--- src/rtl/debug_pkg.sv ---
// Shared definitions for the debug controller: FSM encoding and the
// reserved UART control words.
package debug_pkg;

  typedef enum logic [2:0] {
    RECVPROG,
    RECVMODE,
    RUNSTEP,
    RUNALL,
    SENDPC,
    SENDDM,
    SENDRB,
    SENDCLK
  } state_t;

  localparam logic [31:0] STEP_CODE = 32'h1000_1000;
  localparam logic [31:0] HALT_WORD = 32'hFFFF_FFFF;

endpackage

--- src/rtl/debug_controller.sv ---
// UART-driven debug controller: loads a program into IM, runs the CPU
// stepwise or to halt, then dumps PC, DM words, registers and cycle count.
module debug_controller
  import debug_pkg::*;
#(
  parameter int IM_ADDR_LENGTH = 32,
  parameter int IM_MEM_SIZE    = 5,
  parameter int INST_WIDTH     = 32,
  parameter int DM_ADDR_LENGTH = 32,
  parameter int DM_MEM_SIZE    = 2,
  parameter int DATA_WIDTH     = 32,
  parameter int RBITS          = 5,
  parameter int BANK_SIZE      = 2,
  parameter int REG_WIDTH      = 32,
  parameter int NBITS          = 32
) (
  input  logic                      clk,
  input  logic                      reset,
  input  logic [NBITS-1:0]          rx_Data,
  input  logic                      rx_done,
  input  logic                      tx_done,
  input  logic                      halt_flag,
  input  logic [REG_WIDTH-1:0]      RB_Data,
  input  logic [DATA_WIDTH-1:0]     DM_Data,
  input  logic [NBITS-1:0]          current_PC,
  input  logic [NBITS-1:0]          clock_count,
  output logic [IM_ADDR_LENGTH-1:0] IM_Addr,
  output logic [INST_WIDTH-1:0]     IM_Data,
  output logic                      IM_We,
  output logic [RBITS-1:0]          RB_Addr,
  output logic [DM_ADDR_LENGTH-1:0] DM_Addr,
  output logic [NBITS-1:0]          tx_Data,
  output logic                      tx_start,
  output logic                      clock_enable,
  output logic                      o_rst
);

  state_t                      state_q, state_d;
  logic [IM_ADDR_LENGTH-1:0]   im_addr_q, im_addr_d;
  logic [INST_WIDTH-1:0]       im_data_q, im_data_d;
  logic                        im_we_q, im_we_d;
  logic [NBITS-1:0]            im_cnt_q, im_cnt_d;
  logic [DM_ADDR_LENGTH-1:0]   dm_addr_q, dm_addr_d;
  logic [RBITS-1:0]            rb_addr_q, rb_addr_d;
  logic [NBITS-1:0]            idx_q, idx_d;
  logic [NBITS-1:0]            tx_data_q, tx_data_d;
  logic                        tx_start_q, tx_start_d;
  logic                        busy_q, busy_d;

  logic [NBITS-1:0]            send_word;
  logic                        last_word;
  logic                        word_done;

  always_comb begin
    // NOTE: every combinational output gets a default first so no path can infer a latch.
    state_d    = state_q;
    im_addr_d  = im_addr_q;
    im_data_d  = im_data_q;
    im_we_d    = 1'b0;
    im_cnt_d   = im_cnt_q;
    dm_addr_d  = dm_addr_q;
    rb_addr_d  = rb_addr_q;
    idx_d      = idx_q;
    tx_data_d  = tx_data_q;
    tx_start_d = 1'b0;
    busy_d     = busy_q;
    send_word  = '0;
    last_word  = 1'b1;
    word_done  = 1'b0;

    case (state_q)
      SENDPC:  send_word = current_PC;
      SENDDM: begin
        send_word = NBITS'(DM_Data);
        last_word = (idx_q == NBITS'(DM_MEM_SIZE - 1));
      end
      SENDRB: begin
        send_word = NBITS'(RB_Data);
        last_word = (idx_q == NBITS'(BANK_SIZE - 1));
      end
      SENDCLK: send_word = clock_count;
      default: ;
    endcase

    // Shared word handshake: launch once, then hold until the transmitter acknowledges.
    if (state_q inside {SENDPC, SENDDM, SENDRB, SENDCLK}) begin
      if (!busy_q) begin
        tx_data_d  = send_word;
        tx_start_d = 1'b1;
        busy_d     = 1'b1;
      end else if (tx_done) begin
        busy_d    = 1'b0;
        word_done = 1'b1;
      end
    end

    case (state_q)
      RECVPROG: begin
        if (im_we_q) begin
          im_addr_d = im_addr_q + IM_ADDR_LENGTH'(4);
          im_cnt_d  = im_cnt_q + NBITS'(1);
          if (im_data_q == INST_WIDTH'(HALT_WORD) ||
              im_cnt_q == NBITS'(IM_MEM_SIZE - 1)) begin
            state_d = RECVMODE;
          end
        end
        if (rx_done && state_d == RECVPROG) begin
          im_data_d = INST_WIDTH'(rx_Data);
          im_we_d   = 1'b1;
        end
      end
      RECVMODE: begin
        if (rx_done) state_d = (rx_Data == NBITS'(STEP_CODE)) ? RUNSTEP : RUNALL;
      end
      RUNSTEP: state_d = SENDPC;
      RUNALL:  if (halt_flag) state_d = SENDPC;
      SENDPC: begin
        if (word_done) begin
          idx_d   = '0;
          state_d = SENDDM;
        end
      end
      SENDDM: begin
        if (word_done) begin
          if (last_word) begin
            idx_d     = '0;
            dm_addr_d = '0;
            state_d   = SENDRB;
          end else begin
            idx_d     = idx_q + NBITS'(1);
            dm_addr_d = dm_addr_q + DM_ADDR_LENGTH'(4);
          end
        end
      end
      SENDRB: begin
        if (word_done) begin
          if (last_word) begin
            idx_d     = '0;
            rb_addr_d = '0;
            state_d   = SENDCLK;
          end else begin
            idx_d     = idx_q + NBITS'(1);
            rb_addr_d = rb_addr_q + RBITS'(1);
          end
        end
      end
      SENDCLK: begin
        if (word_done) begin
          if (halt_flag) begin
            im_addr_d = '0;
            im_cnt_d  = '0;
            state_d   = RECVPROG;
          end else begin
            state_d = RECVMODE;
          end
        end
      end
      default: state_d = RECVPROG;
    endcase
  end

  always_ff @(posedge clk or negedge reset) begin
    if (!reset) begin
      state_q    <= RECVPROG;
      im_addr_q  <= '0;
      im_data_q  <= '0;
      im_we_q    <= 1'b0;
      im_cnt_q   <= '0;
      dm_addr_q  <= '0;
      rb_addr_q  <= '0;
      idx_q      <= '0;
      tx_data_q  <= '0;
      tx_start_q <= 1'b0;
      busy_q     <= 1'b0;
    end else begin
      // NOTE: non-blocking assignments so every flop samples the pre-edge values.
      state_q    <= state_d;
      im_addr_q  <= im_addr_d;
      im_data_q  <= im_data_d;
      im_we_q    <= im_we_d;
      im_cnt_q   <= im_cnt_d;
      dm_addr_q  <= dm_addr_d;
      rb_addr_q  <= rb_addr_d;
      idx_q      <= idx_d;
      tx_data_q  <= tx_data_d;
      tx_start_q <= tx_start_d;
      busy_q     <= busy_d;
    end
  end

  // Enable drops in the same cycle halt_flag rises, so no extra CPU cycle slips through.
  assign clock_enable = (state_q == RUNSTEP) || (state_q == RUNALL && !halt_flag);
  assign o_rst        = (state_q == RECVPROG);
  assign IM_Addr      = im_addr_q;
  assign IM_Data      = im_data_q;
  assign IM_We        = im_we_q;
  assign DM_Addr      = dm_addr_q;
  assign RB_Addr      = rb_addr_q;
  assign tx_Data      = tx_data_q;
  assign tx_start     = tx_start_q;

endmodule

--- config.mk ---
export PLATFORM = ihp-sg13g2
export DESIGN_NAME = debug_controller
export DESIGN_NICKNAME = d
export VERILOG_FILES = /design/src/rtl/debug_pkg.sv /design/src/rtl/debug_controller.sv
export SDC_FILE = /design/constraint.sdc
export NUM_CORES = 1
export LEC_CHECK = 0
export BUFFER_PORTS_ARGS = -buffer_cell sg13g2_buf_2
export CAP_MARGIN = 20
export CORE_UTILIZATION = 49
export DETAILED_ROUTE_END_ITERATION = 6
export PLACE_DENSITY = 0.78
export SYNTH_ARGS = -nofsm -noshare
export SYNTH_HDL_FRONTEND = slang
export SYNTH_SLANG_ARGS = --single-unit
export TNS_END_PERCENT = 50
--- constraint.sdc ---
create_clock -name clk -period 1.56 [get_ports clk]
set_clock_uncertainty 0.15 [all_clocks]
set_input_delay 0.234 -clock clk [delete_from_list [all_inputs] [get_ports clk]]
set_output_delay 0.234 -clock clk [all_outputs]
set_load 0.005 [all_outputs]
==> results of run 1 <==
==> logic make-up (layout without fill, tap and decap cells) <==
logic type      after synthesis  after routing  share of synthesized area [%]
flops                       199            199                           50.2
simple gates                458            458                           21.4
other cells                   1              4                         0.0374
mux                          57             57                           5.74
buf+inv                     126            743                           5.69
compound gates              232            232                           12.2
xor+xnor                     64             64                           4.78
==> flip-flops by register name (all words and copies together) (netlist names) <==
name,cells
tx_start,1
DM_Addr,30
tx_Data,32
busy_q,1
im_cnt_q,32
IM_Addr,30
RB_Addr,5
state_q,3
IM_We,1
idx_q,32
IM_Data,32
==> cell usage after synthesis <==
library cell  count  area [um2]
dfrbpq_1        199        9750
nor2_1          110         798
nand2_1         102         740
a21oi_1          96         871
o21ai_1          78         708
buf_1            60         435
mux2_1           53         962
nand3_1          52         472
nand4_1          51         555
xor2_1           47         682
nor4_1           31         337
a221oi_1         29         421
inv_1            28         152
a21o_1           24         305
buf_2            20         181
nand2b_1         20         181
and2_1           18         163
nor3_1           18         163
xnor2_1          17         247
and3_1           13         165
and4_1           11         160
buf_8             9         212
buf_4             8         116
or2_1             7        63.5
nor3_2            6        98.0
or3_1             5        63.5
a22oi_1           4        43.4
mux4_1            4         152
nor2b_1           4        36.3
nor4_2            4        87.1
nor2_2            3        32.7
or4_1             2        29.0
a21oi_2           1        14.5
inv_2             1        7.26
nand3b_1          1        12.7
tielo             1        7.26
==> area by class of cell <==
| cell class | count | area, um2 | area share, % |
|---|---|---|---|
| multi-input cells | 811 | 8990 | 32.9 |
| tie cells | 4 | 29.0 | 0.106 |
| clock inverters | 7 | 38.1 | 0.140 |
| inverters | 29 | 163 | 0.599 |
| flip-flops and latches | 199 | 9780 | 35.9 |
| clock buffers | 49 | 1500 | 5.51 |
| repair buffers | 658 | 6770 | 24.8 |
==> power groups by stage <==
stage | combinational [uW] | clock (uW) | sequential [uW]
finish | 6070 | 4630 | 9890
global route | 6600 | 4890 | 10000
CTS | 5570 | 4630 | 9810
detailed placement | 5420 | 0 | 9860
global placement | 5290 | 0 | 9820
floorplan | 2780 | 0 | 9750
==> metal layers <==
layer / wire [um] / part of all wire [%] / vias up / track usage, %
Metal1: - / - / 5415 / -
Metal5: 58 / 0.11 / - / 0
Metal3: 23000 / 43 / 522 / 18.6
Metal2: 26000 / 49 / 5147 / 28.9
Metal4: 3930 / 7.4 / 6 / 1.14
==> worst min-delay path: stages <==
cell      delay (ns)
buf_2           0.05
a221oi_1        0.07
a21oi_1         0.05
mux2_1          0.09
==> what timing repair did <==
action,in CTS,in global routing
endpoints found under the setup margin,93,148
hold endpoints to repair,50,2
setup buffers,6,34
resized for setup,13,126
hold buffers,64,1
pin swaps,17,77
==> cells in the final DEF (no fill, tap or decap), types with 4 or more instances in the layout <==
master         count
dlygate4sd3_1     65
o21ai_1           78
a21oi_1           81
xor2_1            47
buf_2            348
nand4_1           51
a22oi_1            4
nor2_2            27
tielo              4
buf_16            24
a21oi_2           16
buf_8             57
dfrbpq_1         180
nor3_1             9
nor4_2            19
and3_1            12
mux2_1            53
mux4_1             4
inv_1             33
a221oi_1          29
nor4_1            16
a21o_1            24
nor3_2            15
xnor2_1           17
and2_1            17
buf_4             11
and4_1             9
buf_1            202
or3_1              5
nand3_1           52
dfrbpq_2          19
nand2_1           99
nand2b_1          19
nor2_1            86
or2_1              7
==> path summary, 6_finish.rpt <==
path | start | endpoint | slack (ns) | depth (start not counted)
worst min-delay path | RB_Data[16] | tx_Data[16] | 0.02 | 4
min in group asynchronous | reset | IM_Data[15] | 0.36 | 2
worst max-delay path | idx_q[28] | idx_q[17] | -0.14 | 10
max in group asynchronous | reset | IM_Data[16] | 0.42 | 4
worst min register to register | RB_Addr[4] | RB_Addr[4] | 0.14 | 1
worst max register to register | idx_q[28] | idx_q[17] | -0.14 | 10
==> per-stage QoR <==
step / setup slack (ns) / cells / setup TNS, ns
finish: -0.141 / 1757 / -6.27
global route: -0.244 / 1757 / -15.44
CTS: -0.0232 / 1723 / -0.0300
detailed placement: -0.0887 / 1597 / -3.59
global placement: -0.0701 / 1597 / -2.92
floorplan: 0.0343 / 1140 / 0
==> results by group, run 1 <==
Cells and area
  • Layout cell share with drive strength beyond 1: 31.2%
  • P&R area growth vs syn: 40.4%
  • Final Net Count: 1,917
  • Design area: 27,300 um2
  • Finished Core Util: 69.8%
  • # fillers: 1,694
  • Ant diodes: 0

Power and ir drop
  • Net load switching power: 5410 uW
  • Maximum VDD drop: 15.9 mV
  • Final Power: 20,600 uW
  • Leakage: 0.979 uW
  • Gate power share: 29.5%
  • Power density over the cells: 755 nW/um2
  • Clock power share: 22.5%
  • Part of the power in registers: 48.0%
  • Sw frac: 26.3%
  • Int Power: 15,200 uW

Floorplan
  • Die Wd: 234 um
  • Tapcells: 0
  • Top Ports: 302
  • Rows: 52
  • Initial Util: 49.7%
  • Area of the die: 54,800 um2
  • Die Span Y: 234 um
  • Core area: 39,100 um2

Route
  • Detail Route Antenna Nets: 0
  • Via count: 11,100
  • DR iter-0 viols: 858
  • Post-route DRC violation count: 0
  • Wirelength per Cell: 30.1 um
  • Vias per cell: 6.31
  • WL final: 52,900 um
  • DR pass1 iterations: 5

Setup path
  • Worst setup EP type: flop
  • Critical path required time: 1.66 ns
  • Worst EP arrival: 1.80 ns
  • Cells along the critical path: nor4_1, nand4_1, nor3_2, buf_1, buf_2, o21ai_1, a21oi_2, buf_8, buf_16, nor2_2
  • Type of origin of the critical path: flop
  • Crit Path Class: flop to flop
  • CP Max Fanout: 8
  • Slowest stage delay, CP: 0.24 ns
  • Family with the most delay on the worst path: simple AND/OR/NAND/NOR gates
  • WP buf/inv: 4
  • Worst path slowest cell: nand4_1

Placed design
  • Placed cell area: 23,600 um2
  • Port bufs: 297
  • GPL Wtd Cong: 0.645
  • Post-DP HPWL: 36,700 um

Logic synthesis
  • FF+latch count, synth: 199
  • Gate Count Post-Synth: 1,137
  • Avg Cell Area, Syn: 17.1 um2
  • Netlist cell types: 36
  • Yosys warns: 1
  • Mapped Area: 19,400 um2
  • Post-synthesis sequential area ratio: 50.2%

GRT
  • GRT Total Usage: 11.9%
  • Total global routing overflow: 0
  • Initial antenna violation count: 0
  • First-pass GRT wire length: 76,000 um
  • Vias in the first global route: 10,800
  • Largest net degree at the start of global routing: 17

Clock network
  • Worst-Skew Late Latency: 0.38 ns
  • Root buffer cell: buf_8
  • Clk sinks: 199
  • H-Tree Depth: 5
  • Clk buf depth: 3
  • CTS clk-pin slew, worst paths: 0.03 ns
  • CTS tree: built
  • TritonCTS Buffers: 49

Timing
  • Final setup margin: -0.141 ns
  • Worst slew margin: 87.9%
  • Post-layout min period: 1.70 ns
  • Max-fanout violation count: 1
  • Hold slack final: 0.0224 ns
  • Fin. Hold Viols: 0
  • Tcrit/Tclk final: 109%
  • RSZ-0062 raised after global routing: yes
  • Worst slew pin tran: 0.302 ns
  • FMAX: 588 MHz
  • Max Slew Vio Count: 0
  • Final setup viols: 71

Job
  • Max Cap Violations: 0

Outcome
  • Violated checks: fanout limit, setup timing
  • Status: finished with violations

Min path
  • Hold Path Class: input port to flop
(Power assumes the default switching activity.)
==> inputs of run 2 (changes only) <==
--- a/config.mk
+++ b/config.mk
@@ -5,11 +5,12 @@
 export SDC_FILE = /design/constraint.sdc
 export NUM_CORES = 1
 export LEC_CHECK = 0
+export ABC_AREA = 0
 export BUFFER_PORTS_ARGS = -buffer_cell sg13g2_buf_2
 export CAP_MARGIN = 20
-export CORE_UTILIZATION = 49
+export CORE_UTILIZATION = 54
 export DETAILED_ROUTE_END_ITERATION = 6
-export PLACE_DENSITY = 0.78
+export PLACE_DENSITY = 0.82
 export SYNTH_ARGS = -nofsm -noshare
 export SYNTH_HDL_FRONTEND = slang
 export SYNTH_SLANG_ARGS = --single-unit
==> constraint.sdc (replaced) <==
create_clock -name clk -period 1.9 [get_ports clk]
set_clock_uncertainty 0.15 [all_clocks]
set_input_delay 0.285 -clock clk [delete_from_list [all_inputs] [get_ports clk]]
set_output_delay 0.285 -clock clk [all_outputs]
set_load 0.005 [all_outputs]
==> results by group, run 2 (same netlist as run 1, synthesis figures left out) <==
Timing
  • Post-layout min period: 1.77 ns
  • Final setup margin: 0.131 ns
  • Worst slew pin tran: 0.460 ns
  • Max Slew Vio Count: 0
  • Worst slew margin: 81.6%
  • RSZ-0062 raised after global routing: yes
  • Max-fanout violation count: 1
  • Setup Total Neg Slack: 0 ns
  • Fin. Hold Viols: 0
  • Final setup viols: 0
  • FMAX: 565 MHz
  • Tcrit/Tclk final: 93.1%

Cells and area
  • Layout cell share with drive strength beyond 1: 24.9%
  • P&R area growth vs syn: 26.6%
  • Final Net Count: 1,733
  • Non-Filler Instances: 1,573
  • Area of the multi-input gates: 8590 um2
  • # fillers: 1,559
  • Ant diodes: 0
  • Most common cell after layout, fill and taps aside: buf_2
  • Commonest cells after routing, fill and taps aside: buf_2, dfrbpq_1, buf_1
  • FF+latch area: 9750 um2

Power and ir drop
  • Int Power: 11,900 uW
  • Sw frac: 26.2%
  • Maximum VDD drop: 15.9 mV
  • Leakage: 0.840 uW
  • Gate power share: 25.3%
  • Clock power share: 23.5%
  • Power density over the cells: 656 nW/um2
  • Part of the power in registers: 51.3%
  • Net load switching power: 4220 uW

Setup path
  • Crit Path Class: flop to flop
  • Worst setup EP type: flop
  • RR Startpoint: idx_q[12]
  • End of the worst register-to-register path: DM_Addr[24]
  • Reg2Reg Setup Slack: 0.13 ns
  • Worst EP arrival: 1.88 ns
  • Reg2Reg Depth: 8
  • Type of origin of the critical path: flop
  • CP Max Fanout: 7
  • Critical path required time: 2.01 ns

Floorplan
  • Die Span Y: 225 um
  • Rows: 49
  • Tapcells: 0
  • Top Ports: 302
  • Area of the die: 50,500 um2
  • Core area: 35,000 um2
  • Initial Util: 55.5%
  • Die Wd: 225 um

Placed design
  • Port bufs: 297
  • Placed insts: 1,475
  • Post-DP HPWL: 35,400 um
  • GPL Wtd Cong: 0.638
  • Setup WS pre-CTS: 0.0918 ns

GRT
  • Total global routing overflow: 0
  • Largest net degree at the start of global routing: 17
  • Vias in the first global route: 10,300
  • GRT Total Usage: 12.2%
  • First-pass GRT wire length: 72,200 um
  • Initial antenna violation count: 0

Job
  • Max Cap Violations: 0

Route
  • Via count: 10,200
  • DR pass1 iterations: 5
  • DR iter-0 viols: 682
  • Metal4 Wirelength: 3090 um
  • Detail Route Antenna Nets: 0
  • Wirelength per Cell: 30.3 um
  • WL final: 47,600 um
  • Vias per cell: 6.48
  • Post-route DRC violation count: 0
  • WL Metal3: 21,200 um
  • Metal2 WL: 23,300 um

Clock network
  • H-Tree Depth: 5
  • Root buffer cell: buf_8
  • Worst-Skew Late Latency: 0.38 ns
  • Clk sinks: 199
  • Clk buf depth: 3
  • TritonCTS Buffers: 49
  • CTS clk-pin slew, worst paths: 0.03 ns
  • CTS tree: built

Min path
  • Min-delay src: DM_Data[29]
  • Hold Path Class: input port to flop
  • Min-Delay Path Depth: 3
  • Worst Hold Endpoint: tx_Data[29]

Outcome
  • Violated checks: fanout limit
  • Status: finished with violations
-- run 2: stage by stage --
step	power, uW	area [um2]	hold slack [ns]	util (%)
6_report	16100	24600	0.0247	70.2
5_1_grt	16800	24600	0.0324	70.2
4_1_cts	16000	24500	0.00728	70.0
3_5_place_dp	12200	22300	0.147	63.8
3_3_place_gp	12000	22300	0.135	63.8
2_1_floorplan	10300	19400	0.128	-
-- run 2: power by group through the flow --
stage	sequential [uW]	combinational (uW)	clock, uW
after global placement	8230	3780	0
after CTS	8240	3990	3780
after floorplan	8000	2280	0
final	8270	4080	3790
after detailed placement	8270	3900	0
after global routing	8390	4460	3980
-- run 2: how the worst max path moves through the flow --
stage,startpoint,to,slack (ns),depth (start not counted)
4_1_cts,idx_q[12],idx_q[30],0.05,7
3_3_place_gp,idx_q[12],idx_q[26],0.15,7
2_1_floorplan,tx_done,idx_q[31],0.34,7
6_report,idx_q[12],DM_Addr[24],0.13,8
5_1_grt,idx_q[12],idx_q[27],-0.03,7
3_5_place_dp,idx_q[27],idx_q[27],0.09,7
-- run 2: what timing repair did --
item,in CTS,in global routing
resized for setup,0,5
endpoints found under the hold margin,37,0
hold buffers,40,0
setup endpoints to repair,0,86
setup buffers,0,2
-- run 2: critical path: stages (launching register included) --
cell	delay (ns)
dfrbpq_1	0.22
nor4_1	0.21
nand4_1	0.19
nor3_2	0.24
buf_1	0.17
nand2b_2	0.16
buf_2	0.14
nor3_1	0.05
a21o_1	0.12
-- run 2: layer usage --
metal   share of wire [%]  track usage, %  vias to the layer above
Metal1                  -               -                     5048
Metal3                 44            19.0                      383
Metal2                 49            30.1                     4760
Metal5              0.059               0                        -
Metal4                6.5            1.26                        4
-- run 2: cell type report --
type | instances | share of cell area (%)
inverters | 29 | 0.649
multi-input cells | 811 | 34.9
tie cells | 4 | 0.118
repair buffers | 474 | 18.4
clock buffers | 49 | 6.11
flip-flops and latches | 199 | 39.6
clock inverters | 7 | 0.155
==> inputs of run 3 (changes only) <==
--- a/config.mk
+++ b/config.mk
@@ -10,6 +10,7 @@
 export CAP_MARGIN = 20
 export CORE_UTILIZATION = 54
 export DETAILED_ROUTE_END_ITERATION = 6
+export HOLD_SLACK_MARGIN = 0.05
 export PLACE_DENSITY = 0.82
 export SYNTH_ARGS = -nofsm -noshare
 export SYNTH_HDL_FRONTEND = slang
==> results by group, run 3 (same netlist as run 1, synthesis figures left out) <==
Outcome
  • Status: finished with violations
  • Violated checks: fanout limit

Placed design
  • Setup WS pre-CTS: 0.0918 ns
  • GPL Wtd Cong: 0.638
  • Placed cell area: 22,300 um2
  • Port bufs: 297
  • Post-DP HPWL: 35,400 um

Min path
  • Hold Path Class: input port to flop

Timing
  • Post-layout min period: 1.81 ns
  • Final setup viols: 0
  • Tcrit/Tclk final: 95.2%
  • FMAX: 553 MHz
  • Max Slew Vio Count: 0
  • Final setup margin: 0.0908 ns
  • Fin. Hold Viols: 0
  • Worst slew margin: 80.4%
  • Worst slew pin tran: 0.490 ns
  • Max-fanout violation count: 1

Cells and area
  • Most common cell after layout, fill and taps aside: buf_2
  • Commonest cells after routing, fill and taps aside: buf_2, dfrbpq_1, nor2_1
  • Final Net Count: 1,759
  • # fillers: 1,508
  • Finished Core Util: 71.3%
  • P&R area growth vs syn: 28.6%
  • Ant diodes: 0
  • Design area: 25,000 um2
  • Layout cell share with drive strength beyond 1: 25.1%

Setup path
  • Worst path slowest cell: dlygate4sd3_1
  • Slowest stage delay, CP: 0.37 ns
  • CP Max Fanout: 8
  • Family with the most delay on the worst path: buffers and inverters
  • Worst EP arrival: 1.91 ns
  • Reg2Reg Setup Slack: 0.09 ns
  • Cells along the critical path: buf_2, buf_2, buf_2, buf_1, nand2_1, a21oi_1, a221oi_1, a21oi_1, dlygate4sd3_1
  • Type of origin of the critical path: flop
  • Most used cell, CP: buf_2
  • WP buf/inv: 5
  • Worst setup EP type: flop
  • Critical path required time: 2.00 ns
  • Crit Path Class: flop to flop

Power and ir drop
  • Maximum VDD drop: 16.0 mV
  • Leakage: 0.828 uW
  • Final Power: 16,300 uW
  • Power density over the cells: 653 nW/um2

Floorplan
  • Die Wd: 225 um
  • Initial Util: 55.5%
  • Tapcells: 0
  • Rows: 49
  • Area of the die: 50,500 um2
  • Core area: 35,000 um2
  • Top Ports: 302
  • Die Span Y: 225 um

GRT
  • First-pass GRT wire length: 74,300 um
  • Largest net degree at the start of global routing: 17
  • GRT Total Usage: 12.6%
  • Vias in the first global route: 10,500
  • Initial antenna violation count: 0
  • Total global routing overflow: 0

Clock network
  • Clk sinks: 199
  • CTS clk-pin slew, worst paths: 0.03 ns
  • Root buffer cell: buf_8
  • H-Tree Depth: 5
  • Worst-Skew Late Latency: 0.38 ns
  • TritonCTS Buffers: 49
  • Clk buf depth: 3
  • CTS tree: built

Route
  • Detail Route Antenna Nets: 0
  • Via count: 10,500
  • Wirelength per Cell: 30.6 um
  • Post-route DRC violation count: 0
  • DR iter-0 viols: 686
  • Vias per cell: 6.55
  • DR pass1 iterations: 5
  • WL final: 49,000 um

Job
  • Max Cap Violations: 0
run 3: cell types whose count changed in the layout (fill, tap and decap cells not counted), sizes merged:
cell         previous run  this run
dlygate4sd3            40        62
buf                   483       487
run 3: area by class of cell:
type	instances	area (um2)	share of cell area, %
clock buffers	49	1500	6.02
repair buffers	500	4910	19.7
inverters	29	160	0.639
multi-input cells	811	8590	34.4
clock inverters	7	38.1	0.152
flip-flops and latches	199	9750	39.0
tie cells	4	29.0	0.116
run 3: per-stage QoR:
step	std cells	setup TNS (ns)	hold slack, ns
2_1_floorplan	1140	0	0.128
3_3_place_gp	1475	0	0.135
3_5_place_dp	1475	0	0.147
4_1_cts	1593	0	0.0548
5_1_grt	1599	-0.0385	0.0687
6_report	1599	0	0.0798
run 3: what timing repair did:
item / in CTS / in global routing
resized for setup: 0 / 15
setup buffers: 0 / 6
hold buffers: 62 / 0
endpoints found under the setup margin: 0 / 90
hold endpoints to repair: 48 / 0
run 3: power breakdown:
part | switching, uW | internal (uW)
Clock | 1260 | 2510
Sequential | 826 | 7440
Combinational | 2160 | 2110
Total | 4250 | 12100
run 3: tightest hold or removal path, cell delays in order:
cell and delay, ns:
buf_2 0.05, a221oi_1 0.06, a21oi_1 0.05, mux2_1 0.09
run 3: final timing paths:
path                           startpoint            to  depth (start not counted)
min reg2reg                    RB_Addr[4]    RB_Addr[4]                          1
max                            state_q[1]   tx_Data[14]                          9
min in group asynchronous           reset  im_cnt_q[29]                          2
max reg2reg                    state_q[1]   tx_Data[14]                          9
max in group asynchronous           reset    tx_Data[1]                          4
min                        current_PC[28]   tx_Data[28]                          4
run 3: per-layer routing:
| layer | global-route usage (%) | up-vias | wire length (um) |
|---|---|---|---|
| Metal1 | - | 5105 | - |
| Metal2 | 30.8 | 4900 | 23800 |
| Metal3 | 19.3 | 461 | 21700 |
| Metal4 | 1.65 | 2 | 3520 |
| Metal5 | 0 | - | 6 |
